===== config.mk =====
export PLATFORM = ihp-sg13g2
export DESIGN_NAME = apb_intercon_s
export DESIGN_NICKNAME = d
export VERILOG_FILES = /design/src/rtl/apb_intercon_s_pkg.sv /design/src/rtl/apb_intercon_s_rr_arbiter.sv /design/src/rtl/apb_intercon_s.sv
export SDC_FILE = /design/constraint.sdc
export NUM_CORES = 1
export LEC_CHECK = 0
export ABC_AREA = 0
export BUFFER_PORTS_ARGS = -buffer_cell sg13g2_buf_4
export CORE_MARGIN = 25
export CORE_UTILIZATION = 27
export DETAILED_ROUTE_END_ITERATION = 10
export HOLD_SLACK_MARGIN = 0.12
export PLACE_DENSITY = 0.58
export SLEW_MARGIN = 0
export SYNTH_ARGS = -nofsm -noshare
export SYNTH_HDL_FRONTEND = slang
export SYNTH_SLANG_ARGS = --single-unit

===== constraint.sdc =====
create_clock -name clk -period 2.8 [get_ports clk]
set_input_delay 0.7 -clock clk [delete_from_list [all_inputs] [get_ports clk]]
set_output_delay 0.7 -clock clk [all_outputs]
set_load 0.005 [all_outputs]

===== src/rtl/apb_intercon_s_pkg.sv =====
// Shared types and constants for the apb_intercon_s shared-bus APB interconnect.
// Consumed by apb_intercon_s and apb_rr_arbiter.
package apb_intercon_s_pkg;

    localparam int DEF_MASTER_PORTS = 4;
    localparam int DEF_SLAVE_PORTS  = 4;
    localparam int DEF_BUS_WIDTH    = 16;
    localparam int DEF_DATA_WIDTH   = 16;
    localparam int DEF_ADDR_MSB     = 7;
    localparam int DEF_ADDR_LSB     = 4;

    typedef enum logic [1:0] {
        IDLE,
        SETUP,
        ACCESS
    } apb_state_e;

    function automatic int sel_width(input int msb, input int lsb);
        return msb - lsb + 1;
    endfunction

endpackage


===== src/rtl/apb_intercon_s_rr_arbiter.sv =====
// Round-robin arbiter: one-hot grant plus index from a request vector.
// The search pointer moves past the winner only when the grant is accepted.
module apb_rr_arbiter
    import apb_intercon_s_pkg::*;
#(
    parameter int PORTS = DEF_MASTER_PORTS,
    parameter int IDX_W = (PORTS > 1) ? $clog2(PORTS) : 1
) (
    input  logic             clk,
    input  logic             rst,
    input  logic [PORTS-1:0] req,
    input  logic             accept,
    output logic [PORTS-1:0] grant,
    output logic [IDX_W-1:0] grant_idx
);

    logic [IDX_W-1:0] ptr;
    logic             found;

    // Priority order is ptr, ptr+1, ... wrapping modulo PORTS.
    always_comb begin
        grant     = '0;
        grant_idx = '0;
        found     = 1'b0;
        for (int unsigned i = 0; i < PORTS; i++) begin
            for (int unsigned j = 0; j < PORTS; j++) begin
                if (!found && req[j] && (j == (32'(ptr) + i) % PORTS)) begin
                    found     = 1'b1;
                    grant[j]  = 1'b1;
                    grant_idx = IDX_W'(j);
                end
            end
        end
    end

    always_ff @(posedge clk or posedge rst) begin
        if (rst) begin
            ptr <= '0;
        end else if (accept) begin
            ptr <= (grant_idx == IDX_W'(PORTS - 1)) ? '0 : grant_idx + 1'b1;
        end
    end

endmodule


===== src/rtl/apb_intercon_s.sv =====
// Shared-bus APB interconnect: round-robin master grant, re-issued SETUP/ACCESS to the decoded slave.
// Define APB_INTERCON_FORMAL_EN to compile in the embedded protocol assertions.
module apb_intercon_s
    import apb_intercon_s_pkg::*;
#(
    parameter int MASTER_PORTS = DEF_MASTER_PORTS,
    parameter int SLAVE_PORTS  = DEF_SLAVE_PORTS,
    parameter int BUS_WIDTH    = DEF_BUS_WIDTH,
    parameter int DATA_WIDTH   = DEF_DATA_WIDTH,
    parameter int ADDR_MSB     = DEF_ADDR_MSB,
    parameter int ADDR_LSB     = DEF_ADDR_LSB
) (
    input  logic                               clk,
    input  logic                               reset,
    input  logic [MASTER_PORTS*BUS_WIDTH-1:0]  S_PADDR,
    input  logic [MASTER_PORTS-1:0]            S_PWRITE,
    input  logic [MASTER_PORTS-1:0]            S_PSELx,
    input  logic [MASTER_PORTS-1:0]            S_PENABLE,
    input  logic [MASTER_PORTS*DATA_WIDTH-1:0] S_PWDATA,
    output logic [MASTER_PORTS*DATA_WIDTH-1:0] S_PRDATA,
    output logic [MASTER_PORTS-1:0]            S_PREADY,
    output logic [BUS_WIDTH-1:0]               M_PADDR,
    output logic                               M_PWRITE,
    output logic [SLAVE_PORTS-1:0]             M_PSELx,
    output logic                               M_PENABLE,
    output logic [DATA_WIDTH-1:0]              M_PWDATA,
    input  logic [SLAVE_PORTS*DATA_WIDTH-1:0]  M_PRDATA,
    input  logic [SLAVE_PORTS-1:0]             M_PREADY
);

    localparam int IDX_W = (MASTER_PORTS > 1) ? $clog2(MASTER_PORTS) : 1;
    localparam int SEL_W = sel_width(ADDR_MSB, ADDR_LSB);

    apb_state_e                state, state_next;
    logic [MASTER_PORTS-1:0]   grant;
    logic [IDX_W-1:0]          grant_idx, grant_q;
    logic [BUS_WIDTH-1:0]      paddr_q, paddr_mux;
    logic                      pwrite_q, pwrite_mux;
    logic [DATA_WIDTH-1:0]     pwdata_q, pwdata_mux;
    logic [SEL_W-1:0]          sel;
    logic [SLAVE_PORTS-1:0]    sel_onehot;
    logic                      slave_ready;
    logic [DATA_WIDTH-1:0]     slave_rdata;
    logic                      accept;
    logic                      penable_unused;

    assign penable_unused = ^S_PENABLE;
    assign accept         = (state == IDLE) && (|S_PSELx);
    assign sel            = paddr_q[ADDR_MSB:ADDR_LSB];

    assign M_PADDR  = paddr_q;
    assign M_PWRITE = pwrite_q;
    assign M_PWDATA = pwdata_q;

    apb_rr_arbiter #(
        .PORTS (MASTER_PORTS),
        .IDX_W (IDX_W)
    ) u_arb (
        .clk       (clk),
        .rst       (reset),
        .req       (S_PSELx),
        .accept    (accept),
        .grant     (grant),
        .grant_idx (grant_idx)
    );

    always_comb begin
        paddr_mux  = '0;
        pwrite_mux = 1'b0;
        pwdata_mux = '0;
        for (int unsigned m = 0; m < MASTER_PORTS; m++) begin
            if (grant[m]) begin
                paddr_mux  = S_PADDR[m*BUS_WIDTH +: BUS_WIDTH];
                pwrite_mux = S_PWRITE[m];
                pwdata_mux = S_PWDATA[m*DATA_WIDTH +: DATA_WIDTH];
            end
        end
    end

    always_ff @(posedge clk or posedge reset) begin
        if (reset) begin
            state    <= IDLE;
            grant_q  <= '0;
            paddr_q  <= '0;
            pwrite_q <= 1'b0;
            pwdata_q <= '0;
        end else begin
            state <= state_next;
            if (accept) begin
                grant_q  <= grant_idx;
                paddr_q  <= paddr_mux;
                pwrite_q <= pwrite_mux;
                pwdata_q <= pwdata_mux;
            end
        end
    end

    // An undecoded slave select leaves slave_ready high so the transfer self-completes with zero data.
    always_comb begin
        state_next  = state;
        M_PSELx     = '0;
        M_PENABLE   = 1'b0;
        S_PREADY    = '0;
        S_PRDATA    = '0;
        sel_onehot  = '0;
        slave_ready = 1'b1;
        slave_rdata = '0;
        for (int unsigned s = 0; s < SLAVE_PORTS; s++) begin
            if (sel == SEL_W'(s)) begin
                sel_onehot[s] = 1'b1;
                slave_ready   = M_PREADY[s];
                slave_rdata   = M_PRDATA[s*DATA_WIDTH +: DATA_WIDTH];
            end
        end
        case (state)
            IDLE: begin
                if (accept) state_next = SETUP;
            end
            SETUP: begin
                M_PSELx    = sel_onehot;
                state_next = ACCESS;
            end
            ACCESS: begin
                M_PSELx   = sel_onehot;
                M_PENABLE = 1'b1;
                if (slave_ready) begin
                    state_next = IDLE;
                    for (int unsigned m = 0; m < MASTER_PORTS; m++) begin
                        if (grant_q == IDX_W'(m)) begin
                            S_PREADY[m]                          = 1'b1;
                            S_PRDATA[m*DATA_WIDTH +: DATA_WIDTH] = slave_rdata;
                        end
                    end
                end
            end
            default: state_next = IDLE;
        endcase
    end

`ifdef APB_INTERCON_FORMAL_EN
    a_psel_onehot: assert property (@(posedge clk) disable iff (reset) $onehot0(M_PSELx));
    a_penable_access: assert property (@(posedge clk) disable iff (reset) M_PENABLE |-> (state == ACCESS));
    a_hold_stable: assert property (@(posedge clk) disable iff (reset)
        (state != IDLE) |=> (state == IDLE) ||
        ($stable(grant_q) && $stable(paddr_q) && $stable(pwrite_q) && $stable(pwdata_q)));
    a_pready_onehot: assert property (@(posedge clk) disable iff (reset) $onehot0(S_PREADY));
`else
    // default build carries no assertion logic
`endif

endmodule


# Word-level counts from Yosys, hierarchy flattened
# Index checks and enable logic that the tools add are counted.
[op_classes] n_addsub=4 n_eq_ne=23 n_mux=87 n_reduce_logical=57
[ops] operator="$mux W16" count=16
[ops] operator="$logic_not A32 Y1" count=4
[ops] operator="$mux W64" count=2
[ops] operator="$mux W1" count=48
[ops] operator="$mux W2" count=17
[ops] operator="$logic_and A1 B1 Y1" count=32
[ops] operator="$eq A2 B2 Y1 const A" count=8
[ops] operator="$logic_not A1 Y1" count=15
[ops] operator="$mux W4" count=3
[ops] operator="$eq A1 B2 Y1 const A" count=4
[ops] operator="$eq A2 B2 Y1 const B" count=4
[ops] operator="$eq A4 B2 Y1 const B" count=2
[ops] operator="$pmux W2 S3" count=1
[ops] operator="$add A2 B1 Y2 const B" count=2
[ops] operator="$add A2 B2 Y2 const B" count=2
[ops] operator="$eq A2 B1 Y1 const B" count=2
[ops] operator="$eq A4 B1 Y1 const B" count=1
[ops] operator="$logic_not A2 Y1" count=2
[ops] operator="$logic_not A4 Y1" count=1
[ops] operator="$ne A2 B2 Y1 const B" count=2
[ops] operator="$reduce_or A4 Y1" count=1
[ops] operator="$reduce_and A2 Y1" count=1
[ops] operator="$reduce_or A2 Y1" count=1
[word_totals] ff_bits=39 inputBits=210 out_inout_bits=106

# Longest topological paths before layout
# Gate-level depths: netlist (run 1).
[depth] depth_word=65 depth_mapped=7 ltp_nobuf=5

# Modules after synthesis
# A second synthesis (run 1) with hierarchy kept.
[unflattened] cells_unflattened=500 hier_area_um2=6664.8
[by_module_without_submodules] module="apb_intercon_s" instances=1 cells_each=468 area_per_inst_um2=6300.2 seq_area_each_um2=1812.6
[by_module_without_submodules] module="apb_rr_arbiter" instances=1 cells_each=32 area_per_inst_um2=364.7 seq_area_each_um2=98.0

# Worst setup path after synthesis (run 1)
# No wires, ideal clock.
[synth_path] path_kind="in2out" startpoint="input port M_PREADY[1]" endpoint="output port S_PRDATA[21]" arrival_time_ns=1.504 path_slack_ns=0.596 cell_stages=5 n_path_buf=1 path_cell_list="mux4_1 nand3_1 nor2_1 buf_8 and2_1"
[synth_via] elab_chain_cells=5
[synth_rtl] element="start: declaration" line="apb_intercon_s.sv:28" text="input logic [SLAVE_PORTS-1:0] M_PREADY"
[synth_rtl] element="$mux W1 (3 in a row)" line="apb_intercon_s.sv:109" text="if (sel == SEL_W'(s)) begin"
[synth_rtl] element="$mux W64" line="apb_intercon_s.sv:126" text="if (slave_ready) begin"
[synth_rtl] element="$mux W64" line="apb_intercon_s.sv:115" text="case (state)"
[synth_rtl] element="end: declaration" line="apb_intercon_s.sv:20" text="output logic [MASTER_PORTS*DATA_WIDTH-1:0] S_PRDATA,"
# No other way between the ends.

# Worst setup path after layout (run 1)
[layout_path] startpoint="input port M_PREADY[1]" endpoint="output port S_PRDATA[41]"
# The elaborated chain is that of the path after synthesis.

==> key figures, run 1 <==
Status
  – Status: finished, final reports clean

Synth
  – Synth Flop Type: dfrbpq_1
  – Most area-hungry cell type in the Yosys netlist: dfrbpq_1
  – Avg Cell Area, Syn: approximately 15 um2
  – Mapped Nets: about 560
  – Cell with the most instances after synthesis: a22oi_1
  – Cell Area, Synth: approximately 0.0053 mm2
  – Netlist cell types: 24
  – Synth warn: 1
  – Share of the synthesized area in the top cell type: between 30% and 40%
  – Top cells by count, synth: a22oi_1 (66), and2_1 (46), inv_1 (42)
  – #FFs+latches synth: 39
  – Syn Inst Count: around 350
  – Largest cells by area after synthesis: dfrbpq_1 (36%), a22oi_1 (13%), mux4_1 (12%), a221oi_1 (9.0%), and2_1 (7.8%)
  – Seq/Total Area, Yosys: roughly 36%

Finish
  – Nets: between 800 and 900
  – P&R area growth vs syn: 90.5%
  – Share of cells above drive strength 1: a little under half
  – Post-Layout Cell Count: 687
  – Ant. Diodes: 0
  – Storage cell area: around 0.0019 mm2
  – Filler cells: roughly 1100
  – Multi-input logic area: 0.00291 mm2

Worst setup path
  – CP startpoint: M_PREADY[1]
  – Worst setup SP type: input port
  – Crit Path Class: in2out
  – Setup slack, reg-to-reg: about 1300 ps
  – Arrival time at the worst endpoint: around 1800 ps
  – CP Capture Type: output pin
  – FF-to-FF End: M_PWDATA[5]
  – Req. time, crit path: approximately 2100 ps
  – Peak fanout along the critical path: 8
  – Worst r2r src: u_arb.ptr[1]
  – CP Capture Point: S_PRDATA[41]
  – Cell count of the worst reg-to-reg path: 7

Timing
  – Final hold viol count: 0
  – Fin crit share: 90.1%
  – Max-slew headroom: between 70% and 80%
  – Clk_skew: between 3 and 4 ps
  – Setup TNS: 0 ps
  – Worst slew pin tran: around 570 ps
  – RSZ-0062 raised after global routing: false
  – Final WS setup: ~280 ps
  – Post-route minimum period: roughly 2500 ps
  – Slew Limit Fails: 0
  – Setup Viol. Count Final: 0
  – Max-fanout violation count: 0
  – Maximum operating frequency: 396 MHz

Detailed routing
  – Final WL: between 20000 and 30000 um
  – DR DRC count: 0
  – Drt initial violations: between 200 and 250
  – Routed Antenna Nets: 0
  – Via count: 3971
  – Drt via density: a little under 6
  – Pre-antenna DRT Iters: 4
  – WL/cell: just under 40 um

Clocking
  – Clock Latency Late Sink: between 150 and 200 ps
  – Post-CTS setup buffer count: 0
  – PostCTS Resize Cnt: 0
  – CTS sink count: 39
  – H-Tree Depth: 3
  – Root buf cell: buf_8
  – Max clock buf depth: 2
  – CTS clk-pin slew, worst paths: 30 ps
  – Hold_buf cts: 0
  – CTS Buf Count: 9
  – CTS tree: done

Floorplanning
  – Core box area: roughly 0.019 mm2
  – Initial Utilization: 28.1%
  – Tap Cells: 0
  – Die Area: roughly 0.036 mm2
  – I/O pin count: approximately 320
  – Site row count: 36
  – Chip height: between 150 and 200 um
  – Die width: 191 um

Global route
  – Initial antenna violation count: 0
  – Total Routing Usage GR: 9.64%
  – Largest net degree at the start of global routing: 9
  – Vias in the first global route: between 4000 and 5000
  – Global route total overflow: 0
  – First-pass GRT wire length: 37100 um

Place
  – Worst slack, placed: 266 ps
  – Dpl hpwl: 24300 um
  – Final RePlAce weighted congestion: between 0.6 and 0.7
  – Post-Place Cells: slightly below 700
  – Port buffer count: between 300 and 400

Job
  – Number of max-cap violations: 0

Min path
  – Hold/Removal Path Class: reg2reg

Pwr
  – Pwr/cell area: between 300 and 400 mW/mm2
  – VDD IR-drop max: around 4.6 mV
  – Pleak: between 600 and 700 nW
-- metal layers --
layer | track usage (%) | wire length, um
Metal2 | 18.3 | 10700
Metal4 | 0 | 237
Metal3 | 19.9 | 16000
Metal5 | 0 | 2
-- worst min path at each step --
| stage | start | to | slack [ps] | cells past startpoint |
|---|---|---|---|---|
| final | M_PADDR[11] | M_PADDR[11] | 300 | 2 |
| after global routing | M_PADDR[9] | M_PADDR[9] | 310 | 2 |
| after CTS | M_PWDATA[8] | M_PWDATA[8] | 300 | 2 |
| after detailed placement | M_PADDR[9] | M_PADDR[9] | 290 | 2 |
| after global placement | M_PWDATA[9] | M_PWDATA[9] | 290 | 2 |
| after floorplan | M_PADDR[0] | M_PADDR[0] | 280 | 2 |
-- kinds of logic after synthesis --
family / share of synthesized area, %
and+or+nand+nor: 16.8
DFF: 35.8
buffers and inverters: 9.63
AOI/OAI and AO/OA: 25.6
muxes: 12.1
-- registers in the layout (all words and copies together) (netlist names) --
| register | flops |
|---|---|
| M_PADDR | 16 |
| M_PWDATA | 16 |
| M_PWRITE | 1 |
| grant_q | 2 |
| state | 2 |
| u_arb.ptr | 2 |
-- critical path: stages --
cell	delay [ps]
buf_4	60
mux4_1	200
nand3_1	180
buf_1	130
nor2_1	110
buf_1	190
and2_1	140
buf_4	90
-- where the power goes --
| part | internal, mW | total (mW) | switching [mW] |
|---|---|---|---|
| combinational | 0.939 | 1.74 | 0.799 |
| sequential | 1.16 | 1.28 | 0.128 |
| clock | 0.237 | 0.383 | 0.146 |
| total | 2.33 | 3.41 | 1.07 |
-- cell type report --
cell class              count  share of cell area (%)
flip-flops and latches     39                    18.8
inverters                  42                    2.25
repair buffers            363                    48.2
clock inverters             1                  0.0536
multi-input cells         233                    28.6
clock buffers               9                    2.09
-- metrics by stage --
step	total power, mW	hold WS (ps)	utilization, %	instance area (um2)
floorplan	2.20	282	-	5330
global placement	3.01	290	52.3	9940
finish	3.41	301	53.5	10200
global route	3.62	313	53.5	10200
CTS	3.42	301	53.5	10200
detailed placement	3.03	294	52.3	9940
-- cell usage in the layout (no fill, tap or decap), types with 9 or more instances in the layout --
cell type  netlist  routed
a221oi_1        33      33
dfrbpq_1        39      39
mux4_1          17      17
inv_1           42      43
o21ai_1         11      11
buf_4            1     311
nor2b_1         18      18
nor2_1          14      14
a22oi_1         66      66
buf_8            3       9
buf_1           25      50
and2_1          46      46
(Power assumes the default switching activity.)
==> run 2: changes to the inputs <==
CORE_ASPECT_RATIO = 0.5   (was default)
CTS_CLUSTER_SIZE = 4   (was default)
==> key figures, run 2 (same netlist as run 1, synthesis figures left out) <==
Finish
  – Most common cell after layout, fill and taps aside: buf_4
  – Most frequent cells in the layout: buf_4 (312), a22oi_1 (66), buf_1 (47)
  – Share of cells above drive strength 1: 47.9%
  – Post-Layout Cell Count: just under 700
  – Nets: ~900
  – Ant. Diodes: 0
  – P&R area growth vs syn: 91.0%

Global route
  – Metal4 GRT Util: 0%
  – Metal2 Usage GRT: 24.9%
  – Global route total overflow: 0
  – Vias in the first global route: 4234
  – GR Util Metal3: around 14%
  – Global-route layer with the greatest usage: Metal2
  – Largest net degree at the start of global routing: 9
  – First-pass GRT wire length: ~37000 um
  – Initial antenna violation count: 0
  – Total Routing Usage GR: around a tenth

Worst setup path
  – Cell count of the worst reg-to-reg path: 7
  – Largest stage delay, worst path: just under 400 ps
  – Worst r2r src: u_arb.ptr[1]
  – Worst setup SP type: input port
  – Critical Path Slowest Stage Cell: nor2_1
  – Cell repeated most along the worst path: buf_4
  – Delay-heaviest family, CP: simple AND/OR/NAND/NOR gates
  – Req. time, crit path: roughly 2100 ps
  – Crit path buf inv count: 3
  – Crit Path Class: in2out
  – CP Capture Type: output pin
  – Crit-path cells: buf_4, mux4_1, nand3_1, nor2_1, buf_8, and2_1, buf_4
  – FF-to-FF End: M_PWDATA[3]
  – CP startpoint: M_PREADY[1]
  – Setup slack, reg-to-reg: ~1300 ps
  – Arrival time at the worst endpoint: a little under 2000 ps
  – Peak fanout along the critical path: 8

Pwr
  – Pwr/cell area: 333 mW/mm2
  – Internal Power: around 2.3 mW
  – Psw: approximately 1.0 mW
  – Comb pwr share: 51.1%
  – Pleak: around 630 nW
  – Sw Ratio: just over 30%
  – Sequential power share: 37.7%
  – Clock share of power: 11.2%
  – VDD IR-drop max: 5.70 mV

Floorplanning
  – Site row count: 25
  – Initial Utilization: ~28%
  – Die width: ~250 um
  – I/O pin count: between 300 and 400
  – Die Area: roughly 0.037 mm2
  – Core box area: around 0.019 mm2
  – Tap Cells: 0
  – Chip height: between 100 and 150 um

Detailed routing
  – Drt initial violations: roughly 240
  – Pre-antenna DRT Iters: 4
  – Drt via density: 5.75
  – DR DRC count: 0
  – Final WL: 27500 um
  – Via count: around 4000
  – Routed Antenna Nets: 0
  – WL/cell: between 40 and 50 um

Status
  – Status: finished, final reports clean

Clocking
  – CTS clk-pin slew, worst paths: approximately 30 ps
  – Clock Latency Late Sink: 170 ps
  – CTS Buf Count: 9
  – Hold_buf cts: 0
  – H-Tree Depth: 3
  – Max clock buf depth: 2
  – PostCTS Resize Cnt: 0
  – Post-CTS setup buffer count: 0
  – CTS tree: done
  – Root buf cell: buf_8
  – CTS sink count: 39

Min path
  – Hold path depth: 2
  – Hold/Removal Path Class: reg2reg
  – Hold EP: M_PWDATA[11]
  – HP Start: M_PWDATA[11]

Timing
  – Setup Viol. Count Final: 0
  – Clk_skew: 2.37 ps
  – Hold_ws: around 300 ps
  – Slew Limit Fails: 0
  – Post-route minimum period: ~2600 ps
  – Maximum operating frequency: between 300 and 400 MHz
  – Max-fanout violation count: 0
  – Fin crit share: between 90 and 100%
  – Worst slew pin tran: roughly 400 ps
  – RSZ-0062 raised after global routing: false
  – Final hold viol count: 0
  – Setup TNS: 0 ps
  – Max-slew headroom: a little over four fifths

Place
  – Final RePlAce weighted congestion: ~0.7
  – Post-Place Cells: between 600 and 700
  – Dpl hpwl: roughly 25000 um
  – Port buffer count: just over 300

Job
  – Number of max-cap violations: 0
-- run 2: cell count changes in the layout (fill, tap and decap cells not counted) --
cell   previous run  this run
buf_1            50        47
buf_2             2         3
buf_4           311       312
buf_8             9        10
-- run 2: routing by layer --
layer	vias up	wire length, um	part of all wire [%]
Metal1	2026	-	-
Metal2	1892	16100	58
Metal3	33	11300	41
Metal4	0	127	0.46
Metal5	-	0	0
-- run 2: metrics by stage --
stage / setup WS, ps / area [um2] / util (%) / power, mW
floorplan: 596 / 5330 / - / 2.20
global route: 44.2 / 10200 / 54.4 / 3.62
global placement: 152 / 9970 / 53.2 / 3.03
CTS: 149 / 10200 / 54.4 / 3.43
finish: 164 / 10200 / 54.4 / 3.39
detailed placement: 152 / 9970 / 53.2 / 3.03
-- run 2: power by group through the flow --
stage	clock network, mW	logic [mW]	registers, mW
finish	0.380	1.73	1.28
CTS	0.392	1.75	1.28
detailed placement	0	1.75	1.28
floorplan	0	0.949	1.25
global placement	0	1.75	1.28
global route	0.413	1.90	1.30
-- run 2: worst register-to-register path, delay by kind of cell, from the launching register on --
| family | cells | stage delay, ps |
|---|---|---|
| AO/OA/AOI/OAI | 4 | 640 |
| buffers and inverters | 3 | 490 |
| flip-flops | 1 | 250 |
-- run 2: area by class of cell --
type	instances	area (um2)
clock buffers	9	212
inverters	42	229
repair buffers	363	4920
clock inverters	1	5.44
fillers	1059	8550
flip-flops and latches	39	1910
multi-input cells	233	2910
-- run 2: worst max-delay path by stage --
| stage | slack, ps | cells past startpoint | endpoint |
|---|---|---|---|
| after CTS | 150 | 7 | S_PRDATA[22] |
| after global placement | 150 | 7 | S_PRDATA[22] |
| after global routing | 40 | 7 | S_PRDATA[26] |
| after detailed placement | 150 | 7 | S_PRDATA[22] |
| final | 160 | 7 | S_PRDATA[22] |
| after floorplan | 600 | 5 | S_PRDATA[21] |
